File: config.mk
export PLATFORM = asap7
export DESIGN_NAME = fp_round_pipe
export DESIGN_NICKNAME = d
export VERILOG_FILES = /design/src/rtl/fp_pkg.sv /design/src/rtl/fp_round_decide.sv /design/src/rtl/fp_round_pipe.sv
export SDC_FILE = /design/constraint.sdc
export NUM_CORES = 1
export LEC_CHECK = 0
export CAP_MARGIN = 10
export CORE_MARGIN = 1
export CORE_UTILIZATION = 25
export CORNER = BC
export DETAILED_ROUTE_END_ITERATION = 12
export DONT_BUFFER_PORTS = 1
export PLACE_DENSITY_LB_ADDON = 0.12
export SLEW_MARGIN = 20
export SYNTH_ARGS = -nofsm -noshare
export SYNTH_HDL_FRONTEND = slang
export SYNTH_SLANG_ARGS = --single-unit
File: constraint.sdc
# times in ps, capacitances in fF
create_clock -name clk -period 290 [get_ports clk]
set_clock_uncertainty 5 [all_clocks]
set_input_delay 0 -clock clk [delete_from_list [all_inputs] [get_ports clk]]
set_output_delay 0 -clock clk [all_outputs]
set_load 2 [all_outputs]
File: src/rtl/fp_pkg.sv
// rtl/fp_pkg.sv - shared FP rounding widths and rounding-mode encodings
package fp_pkg;

  localparam int WEXP_DEF = 8;
  localparam int WSIG_DEF = 23;

  localparam logic [2:0] RM_RNE = 3'b000;
  localparam logic [2:0] RM_RZ  = 3'b001;
  localparam logic [2:0] RM_RP  = 3'b010;
  localparam logic [2:0] RM_RM  = 3'b011;
  localparam logic [2:0] RM_RNA = 3'b100;

endpackage

File: src/rtl/fp_round_decide.sv
// rtl/fp_round_decide.sv - combinational add-one decision for a rounding mode
module fp_round_decide
  import fp_pkg::*;
(
  input  logic [2:0] roundmode,
  input  logic       sign,
  input  logic       round,
  input  logic       sticky,
  input  logic       lsb,
  output logic       addone
);

  always_comb begin
    addone = 1'b0;
    case (roundmode)
      RM_RNE:  addone = round & (sticky | lsb);
      RM_RZ:   addone = 1'b0;
      RM_RP:   addone = ~sign & (round | sticky);
      RM_RM:   addone = sign & (round | sticky);
      RM_RNA:  addone = round;
      // unassigned encodings truncate like RZ
      default: addone = 1'b0;
    endcase
  end

endmodule

File: src/rtl/fp_round_pipe.sv
// rtl/fp_round_pipe.sv - two-stage valid/ready rounding stage for the FP datapath
module fp_round_pipe
  import fp_pkg::*;
#(
  parameter int WEXP = WEXP_DEF,
  parameter int WSIG = WSIG_DEF
) (
  input  logic            clk,
  input  logic            reset,
  input  logic            in_valid,
  output logic            in_ready,
  input  logic [WSIG-1:0] normsum,
  input  logic            round,
  input  logic            sticky,
  input  logic            finalsign,
  input  logic [WEXP-1:0] overexp,
  input  logic [2:0]      roundmode,
  output logic            out_valid,
  input  logic            out_ready,
  output logic [WSIG-1:0] roundsum,
  output logic [WEXP:0]   exp,
  output logic            roundshift,
  output logic            sign_out,
  output logic            inexact,
  output logic            overflow
);

  localparam logic [WEXP:0] EXP_MAX = {1'b0, {WEXP{1'b1}}};

  logic v1, v2, adv1, adv2;
  logic addone_d;

  logic            s1_addone;
  logic [WSIG:0]   s1_sum;
  logic [WSIG-1:0] s1_norm;
  logic [WEXP-1:0] s1_exp;
  logic            s1_sign;
  logic            s1_inexact;

  logic            roundshift_d;
  logic [WSIG-1:0] roundsum_d;
  logic [WEXP:0]   exp_d;

  assign adv2      = ~v2 | out_ready;
  assign adv1      = ~v1 | adv2;
  assign in_ready  = adv1 | reset;
  assign out_valid = v2;

  fp_round_decide u_decide (
    .roundmode (roundmode),
    .sign      (finalsign),
    .round     (round),
    .sticky    (sticky),
    .lsb       (normsum[0]),
    .addone    (addone_d)
  );

  always_ff @(posedge clk) begin
    if (reset) begin
      v1         <= 1'b0;
      s1_addone  <= 1'b0;
      s1_sum     <= '0;
      s1_norm    <= '0;
      s1_exp     <= '0;
      s1_sign    <= 1'b0;
      s1_inexact <= 1'b0;
    end else if (adv1) begin
      v1 <= in_valid;
      if (in_valid) begin
        s1_addone  <= addone_d;
        s1_sum     <= {1'b0, normsum} + (WSIG+1)'(1);
        s1_norm    <= normsum;
        s1_exp     <= overexp;
        s1_sign    <= finalsign;
        s1_inexact <= round | sticky;
      end
    end
  end

  // a carry out leaves the low WSIG sum bits all zero, so no extra masking is needed
  assign roundshift_d = s1_sum[WSIG] & s1_addone;
  assign roundsum_d   = s1_addone ? s1_sum[WSIG-1:0] : s1_norm;
  assign exp_d        = {1'b0, s1_exp} + (roundshift_d ? (WEXP+1)'(2) : (WEXP+1)'(1));

  always_ff @(posedge clk) begin
    if (reset) begin
      v2         <= 1'b0;
      roundsum   <= '0;
      exp        <= '0;
      roundshift <= 1'b0;
      sign_out   <= 1'b0;
      inexact    <= 1'b0;
      overflow   <= 1'b0;
    end else if (adv2) begin
      v2 <= v1;
      if (v1) begin
        roundsum   <= roundsum_d;
        exp        <= exp_d;
        roundshift <= roundshift_d;
        sign_out   <= s1_sign;
        inexact    <= s1_inexact;
        overflow   <= exp_d >= EXP_MAX;
      end
    end
  end

endmodule

==> impl_metrics.ini, run 1 <==
[status]
status = finished, final reports clean

[detailed_routing]
via_per_inst = 6.46
drt_iter0_drc = 91
wl_mm = 1.57
num_vias = 4936
dr.pass1.iters = 3
wl_per_cell_um = 2.05
drcViolationCount = 0
ant_nets = 0

[global_route]
grt_pass1_wl_mm = 2.37
grt_max_degree = 52
grt_pass1_vias = 4500
track_usage_pct = 5.57
grt_overflow = 0

[logic_synthesis]
synth_flop_cell = DFFHQNx1
ys_warn_count = 1
synth_top_cell_area_share_pct = 42.3
avgSynthCellArea_um2 = 0.140
async_reset_ff_share_pct = 0
synthCells = 471
synth-seq-cells = 96
syn_nets = 512
yosysUniqueCellTypes = 31
post-synth-top-count-cell = DFFHQNx1
synth_top_cells_by_count = 96 x DFFHQNx1, 69 x OA211x2, 45 x INVx1
yosysSeqAreaShare_pct = 42.3
netlist_area_um2 = 66.1
synthTopCellsByArea = DFFHQNx1 42%, OA211x2 12%, AOI211x1 6.9%, NAND2x1 5.8%, XNOR2x2 4.6%
synth_area_leader_cell = DFFHQNx1

[clock_network]
cts_htree_levels = 3
clk_pin_slew_ps = 23
cts_tree = done
cts_sinks = 96
clockBufferDepth = 2
cts_made_buffers = 9
cts_setup_buffers = 0
clkLatencyLatePin_ps = 49
cts_root_buffer = BUFx4

[critical_path]
cp.arrival_ps = 281
cp.required_ps = 335
critPathCaptureType = flop
startpoint_type = primary input
worstSetupPathType = in -> reg
crit_fanout = 50

[sta]
slew_viol_final = 0
relSlewSlack_pct = 36.1
tightest_slew_ps = 204
setup_slack_ps = 54.0
post-route-min-period_ps = 236
rsz0062_at_grt = no
period_share_pct = 81.4
hold_viol = 0
tns_ps = 0
setup_viol = 0
max_freq_ghz = 4.24

[power_and_ir_drop]
p_seq_share_pct = 48.5
power_switching_share_pct = 27.5
power_frac_clock_pct = 32.1
ir_worst_vdd_mv = 3.01
power.density_mw_per_mm2 = 13900
p_leak_uw = 0.0488
comb_power_share_pct = 19.4
p_int_uw = 843
switching_power_uw = 319

[final_layout]
fin_nets = 682
drive_above_1_share_pct = 54.2
seqCellArea_um2 = 28.0
multiInputGateArea_um2 = 33.4
area_delta_synth_final_pct = 26.3
fill_cells = 1256
diodes = 0

[floorplanning]
start_util_pct = 25.6
ios = 79
rows = 59
dieArea_um2 = 334
die_width_um = 18.3
core_area_um2 = 258
die_y_um = 18.3

[place]
dp_hpwl_um = 945
place_congestion = 0.521
post-place-ws_ps = 76.3
io_buffers = 0

[worst_hold_path]
hold_class = in -> reg

[run]
maxCapViolCount = 0
## state kept, by name, summed over array words and instances, names as in the netlist
| register | flops |
|---|---|
| roundshift | 1 |
| exp | 9 |
| s1_addone | 1 |
| s1_exp | 8 |
| sign_out | 1 |
| inexact | 1 |
| s1_norm | 23 |
| out_valid | 1 |
| roundsum | 23 |
| s1_sign | 1 |
| overflow | 1 |
| v1 | 1 |
| s1_inexact | 1 |
| s1_sum | 24 |
## routing by layer
| layer | wire length [um] | part of all wire [%] | GRT usage (%) |
|---|---|---|---|
| M5 | 57 | 3.6 | 1.93 |
| M2 | 671 | 43 | 12.3 |
| M3 | 759 | 48 | 11.2 |
| M4 | 80 | 5.1 | 1.68 |
| M6 | 0 | 0 | 0 |
| M7 | 0 | 0 | 0 |
## repair_timing
action / in CTS / in global routing
endpoints found under the hold margin: 93 / 42
resized for setup: 0 / 0
hold buffers: 117 / 72
## logic make-up after synthesis
family                 Yosys count  synth area share, %
XOR/XNOR                        25                 6.11
AO/OA/AOI/OAI                  149                 27.9
buffers and inverters           82                 7.16
flip-flops                      96                 42.3
AND/OR/NAND/NOR                119                 16.5
## worst paths after layout
path	startpoint	end	slack (ps)	cells past startpoint
min reg2reg	roundsum[21]	roundsum[21]	35	1
min	normsum[21]	s1_sum[23]	1	5
max	reset	s1_sign	54	6
max reg2reg	out_valid	s1_sum[16]	71	7
## critical path, stage by stage
cell	delay, ps
BUFx2	71
INVx1	63
BUFx3	48
OA211x2	42
BUFx2	14
BUFx2	13
## stage by stage
stage          utilization (%)  hold slack [ps]  power (uW)  cells  instance area [um2]
2_1_floorplan                -            -3.62         722    471                 66.1
3_3_place_gp              26.1            -4.92         730    559                 67.5
3_5_place_dp              26.1            -4.56         730    559                 67.5
4_1_cts                   30.3            -47.4        1150    692                 78.3
5_1_grt                   32.4           0.0112        1200    764                 83.5
6_report                  32.4             1.18        1160    764                 83.5
## layout make-up
class | count | area share, %
clock buffer | 13 | 2.32
clock inverter | 3 | 0.384
inverter | 45 | 2.36
sequential | 96 | 33.5
timing repair buffer | 196 | 17.3
multi-input combinational | 293 | 40.0
tap | 118 | 4.12
## layout by cell type (no fill, tap or decap), types with 2 or more instances in the layout
cell type,synthesis,final
BUFx2,36,189
DFFHQNx1,96,96
OA211x2,69,69
INVx1,45,45
NAND2x1,44,44
OR2x2,27,27
AOI211x1,26,26
XNOR2x2,19,19
AOI21x1,19,19
AO21x1,17,17
AND3x1,11,11
BUFx4,0,9
AND2x2,8,8
AND4x1,8,8
NOR2x1,7,7
OA21x2,7,7
OAI21x1,6,6
BUFx3,0,6
OR3x1,5,5
XOR2x2,4,4
AO32x1,2,2
XNOR2x1,2,2
AND5x1,2,2
OR4x1,2,2
INVx5,0,2
BUFx12,0,2
## power groups by stage
stage	logic, uW	registers, uW	clock network (uW)
2_1_floorplan	144	578	0
3_3_place_gp	147	583	0
3_5_place_dp	148	582	0
4_1_cts	204	564	381
5_1_grt	238	566	396
6_report	226	563	373
Power figures use the tool's default switching activity.
==> run 2, diff against run 1 <==
- ABC_AREA: not set -> 1
- clock period: 290 -> 190 ps (I/O delays scaled with it)
==> run 2 against run 1 <==
Net effect:
- the run now ends with negative hold slack unresolved
- die area is 7.4% higher
- area after synthesis increased by 8.4%
- largest power group unchanged
- via count is 7.4% higher
- global-route usage is 0.38 points higher
- register-to-register slack worse by 69 ps
- critical path type is now reg -> reg
- power rose by 53%
==> impl_metrics.ini, run 2 <==
[status]
status = finished, violations left
failed_checks = negative hold slack

[global_route]
grt_max_degree = 49
grt_pass1_vias = 5092
track_usage_pct = 5.94
grt_overflow = 0
grt_pass1_wl_mm = 2.68

[logic_synthesis]
synth_top_cells_by_count = 96 x DFFHQNx1, 83 x INVx1, 53 x AOI21x1
yosys.area_share.simple_pct = 22.0
async_reset_ff_share_pct = 0
synth-seq-cells = 96
yosysUniqueCellTypes = 31
syn_nets = 608
synthCells = 567
synth_flop_cell = DFFHQNx1
synth_area_leader_cell = DFFHQNx1
ys_warn_count = 1
synth_xor_area_share_pct = 4.03
synth_comb_area_leader = compound AO/OA/AOI/OAI gates
synth_compound_area_share_pct = 25.9
yosysSeqAreaShare_pct = 39.1
synthTopCellsByArea = DFFHQNx1 39%, AOI21x1 8.6%, OA21x2 6.7%, NOR2x1 6.0%, NAND2x1 5.9%
post-synth-top-count-cell = DFFHQNx1
netlist_area_um2 = 71.7
synthAdderAreaFrac_pct = 0
synth_top_cell_area_share_pct = 39.1
avgSynthCellArea_um2 = 0.126

[detailed_routing]
drcViolationCount = 0
via_per_inst = 6.25
wl_mm = 1.75
ant_nets = 0
drt_iter0_drc = 57
dr.pass1.iters = 3
num_vias = 5302
wl_per_cell_um = 2.06

[sta]
relSlewSlack_pct = 79.3
slew_viol_final = 0
hold_viol = 47
post-route-min-period_ps = 188
period_share_pct = 98.7
setup_slack_ps = 2.41
tightest_slew_ps = 66.3
setup_viol = 0
tns_ps = 0
whs_ps = -55.2
rsz0062_at_grt = yes
max_freq_ghz = 5.33

[clock_network]
clk_pin_slew_ps = 23
clkLatencyLatePin_ps = 52
cts_root_buffer = BUFx4
cts_htree_levels = 3
cts_sinks = 96
cts_made_buffers = 9
clockBufferDepth = 2
cts_tree = done

[critical_path]
startpoint_type = flop
reg2reg_from = out_valid
reg2regPathDepth = 9
critPathCaptureType = flop
reg2reg_setup_slack_ps = 2
worstSetupPathType = reg -> reg
cp.arrival_ps = 226
rr_endpoint = s1_norm[14]
cp.required_ps = 229
crit_fanout = 6

[power_and_ir_drop]
p_seq_share_pct = 47.5
p_leak_uw = 0.0526
p_int_uw = 1280
ir_worst_vdd_mv = 4.40
switching_power_uw = 508
power_frac_clock_pct = 31.4
power.density_mw_per_mm2 = 20100
comb_power_share_pct = 21.1
power_switching_share_pct = 28.5

[final_layout]
largest_reg_flops = 24
area_delta_synth_final_pct = 23.7
layout_common_cells = 145 x BUFx2, 96 x DFFHQNx1, 83 x INVx1
fill_cells = 1427
design_area_um2 = 88.7
multiInputGateArea_um2 = 37.3
top_register = s1_sum
diodes = 0
seqCellArea_um2 = 28.0
final_common_cell = BUFx2
drive_above_1_share_pct = 42.8
reg_top3 = s1_sum x24, roundsum x23, s1_norm x23
fin_nets = 760

[floorplanning]
rows = 62
dieArea_um2 = 358
die_y_um = 18.9
start_util_pct = 25.3
die_width_um = 18.9
core_area_um2 = 283
ios = 79

[place]
post-place-ws_ps = 3.00
place_congestion = 0.527
io_buffers = 0
dp_hpwl_mm = 1.19
placed_area_um2 = 75.1

[worst_hold_path]
hold_start = reset
min_delay_path_depth = 1
worst_hold_path.endpoint = s1_sum[23]
hold_class = in -> reg

[run]
maxCapViolCount = 0
-- run 2: changes by cell type after synthesis, sizes merged, moves of 19 or more --
cell / before / now
AO21: 17 / 39
OA211: 69 / 30
AOI21: 19 / 53
AOI211: 26 / 0
OA21: 7 / 47
NOR2: 7 / 50
INV: 45 / 85
OR2: 27 / 8
-- run 2: worst max-delay path by stage --
stage                     startpoint     endpoint  depth (start not counted)
after floorplan            out_valid    s1_sum[1]                          8
after global placement     out_valid  s1_norm[16]                          8
after detailed placement   out_valid  s1_norm[16]                          8
after CTS                  out_valid   s1_sum[19]                          9
after global routing       out_valid  s1_norm[14]                          9
final                      out_valid  s1_norm[14]                          9
-- run 2: timing repair --
item / in CTS / in global routing
hold buffers: 140 / 5
resized for setup: 0 / 9
endpoints found under the setup margin: 0 / 26
setup buffers: 0 / 5
endpoints found under the hold margin: 86 / 51
-- run 2: metrics by stage --
stage               instances  utilization, %  power, uW
floorplan                 567               -       1140
global placement          682            26.5       1160
detailed placement        682            26.5       1170
CTS                       838            30.9       1790
global route              848            31.3       1840
finish                    848            31.3       1780
-- run 2: layer usage --
layer | part of all wire (%) | routed length (um) | global-route usage [%] | vias up
M3 | 49 | 861 | 12.4 | 193
M2 | 43 | 756 | 13.3 | 2909
M7 | 0 | 0 | 0 | -
M1 | - | - | - | 2155
M4 | 5.3 | 93 | 1.99 | 45
M5 | 2.2 | 38 | 1.17 | 0
M6 | 0 | 0 | 0 | 0
-- run 2: critical path, stage by stage (launching register included) --
cell	delay [ps]
DFFHQNx1	44
NOR2x1	18
AND2x4	20
INVx4	6
NAND2x2	12
INVx3	13
BUFx6f	16
BUFx6f	13
OA21x2	15
OA21x2	15
-- run 2: power by group through the flow --
| stage | sequential, uW | clock [uW] | combinational [uW] |
|---|---|---|---|
| 3_3_place_gp | 876 | 0 | 288 |
| 4_1_cts | 847 | 571 | 371 |
| 3_5_place_dp | 876 | 0 | 289 |
| 6_report | 847 | 560 | 376 |
| 5_1_grt | 850 | 591 | 397 |
| 2_1_floorplan | 873 | 0 | 265 |
-- run 2: cells by family after synthesis --
kind of cell	after synthesis
simple gates	161
flops	96
compound gates	174
buf+inv	118
xor+xnor	18
-- run 2: final cells by class --
type / instances / share of cell area, %
repair buffers: 174 / 15.6
inverters: 85 / 4.27
well taps: 124 / 4.08
clock buffers: 12 / 2.05
flip-flops and latches: 96 / 31.6
multi-input cells: 353 / 42.0
clock inverters: 4 / 0.411
==> run 3, diff against run 2 <==
- PLACE_DENSITY: not set -> 0.38
- PLACE_DENSITY_LB_ADDON: 0.12 -> not set
==> run 3 against run 2 <==
Net effect:
- the flow now finishes without violations
- core utilization grew 0.78 points
- critical path depth rose by 1
- global-route usage fell by 0.074 points
- die area unchanged
- hold slack improved by 55 ps
- count of clock-buffer cells in the layout stayed put
- first-iteration DRC count up 58%
- power rose by 1.1%
- largest power group unchanged
- via count grew 0.81%
- non-clock buffer count rose by 33
==> impl_metrics.ini, run 3 (synthesis gave the netlist of run 2 again) <==
[floorplanning]
rows = 62
start_util_pct = 25.3
core_area_um2 = 283
ios = 79
dieArea_um2 = 358
die_width_um = 18.9
die_y_um = 18.9

[clock_network]
clkLatencyLatePin_ps = 51
cts_root_buffer = BUFx4
cts_tree = done
cts_htree_levels = 3
cts_setup_buffers = 0
clk_pin_slew_ps = 24
clockBufferDepth = 2
cts_sinks = 96
cts_made_buffers = 9

[sta]
slew_viol_final = 0
rsz0062_at_grt = yes
period_share_pct = 96.3
tightest_slew_ps = 179
max_freq_ghz = 5.46
relSlewSlack_pct = 44.1
post-route-min-period_ps = 183
setup_viol = 0
hold_viol = 0

[final_layout]
layout_common_cells = 182 x BUFx2, 96 x DFFHQNx1, 83 x INVx1
reg_top3 = s1_sum x24, roundsum x23, s1_norm x23
top_register = s1_sum
drive_above_1_share_pct = 45.2
diodes = 0
final_common_cell = BUFx2
fill_cells = 1402
area_delta_synth_final_pct = 26.8
fin_nets = 793
largest_reg_flops = 24
final_util_pct = 32.1

[run]
maxCapViolCount = 0

[power_and_ir_drop]
p_leak_uw = 0.0539
power.density_mw_per_mm2 = 19800
ir_worst_vdd_mv = 3.75
finalPower_uw = 1800

[global_route]
grt_overflow = 0
grt_pass1_vias = 5099
track_usage_pct = 5.87
grt_pass1_wl_mm = 2.66
grt_max_degree = 49

[detailed_routing]
wl_mm = 1.71
drt_iter0_drc = 90
ant_nets = 0
drcViolationCount = 0
dr.pass1.iters = 3
via_per_inst = 6.07
wl_per_cell_um = 1.94
num_vias = 5345

[critical_path]
startpoint_type = flop
cp.arrival_ps = 216
cp.required_ps = 223
worstSetupPathType = reg -> reg
crit_fanout = 14
critPathCaptureType = flop

[place]
dp_hpwl_mm = 1.17
place_congestion = 0.523
io_buffers = 0

[worst_hold_path]
hold_class = in -> reg

[status]
status = finished, final reports clean
[run 3: timing repair]
item,CTS,global route
gates resized for setup,0,4
hold buffers,143,39
endpoints found under the setup margin,0,13
endpoints found under the hold margin,80,27
[run 3: critical path: stages (launching register included)]
cell,delay (ps)
DFFHQNx1,42
NOR2x1,14
AND2x4,16
INVx3,6
NAND2x2,12
INVx3,14
BUFx12f,19
NOR2x1,10
AOI21x1,7
BUFx2,15
AOI21x1,7
[run 3: layer usage]
metal	GRT usage (%)	wire length, um
M2	13.2	727
M6	0	0
M4	2.03	96
M3	12.0	849
M7	0	0
M5	1.22	36
[run 3: through the flow]
step           TNS, ps  setup WS, ps  cell area (um2)  hold slack [ps]  cells
2_1_floorplan        0          2.48             71.7           -0.514    567
3_3_place_gp         0          8.52             75.2             1.34    683
3_5_place_dp         0          8.16             75.2           0.0156    683
4_1_cts              0          5.04             87.8            -32.8    842
5_1_grt          -3.48         -1.48             90.9            0.268    881
6_report             0          6.97             90.9            0.319    881
[run 3: where the power goes]
group | switching (uW) | leakage [uW] | total, uW | internal [uW]
logic | 196 | 0.0366 | 399 | 202
clock network | 286 | 0.00188 | 556 | 270
registers | 30.2 | 0.0155 | 848 | 817
[run 3: layout make-up]
cell class,instances,area (um2),share of cell area [%]
Inverter,85,3.78,4.15
Clock buffer,12,1.82,2.00
Timing Repair Buffer,207,16.1,17.7
Tap cell,124,3.62,3.98
Multi-Input combinational cell,353,37.2,40.9
Sequential cell,96,28.0,30.8
Clock inverter,4,0.365,0.401
[run 3: worst paths after layout]
kind              start    endpoint  slack [ps]  depth (start not counted)
min reg2reg     inexact     inexact          32                          1
max reg2reg   out_valid  s1_sum[22]           7                         10
min          normsum[8]  s1_sum[15]         0.3                          6
max           out_valid  s1_sum[22]           7                         10
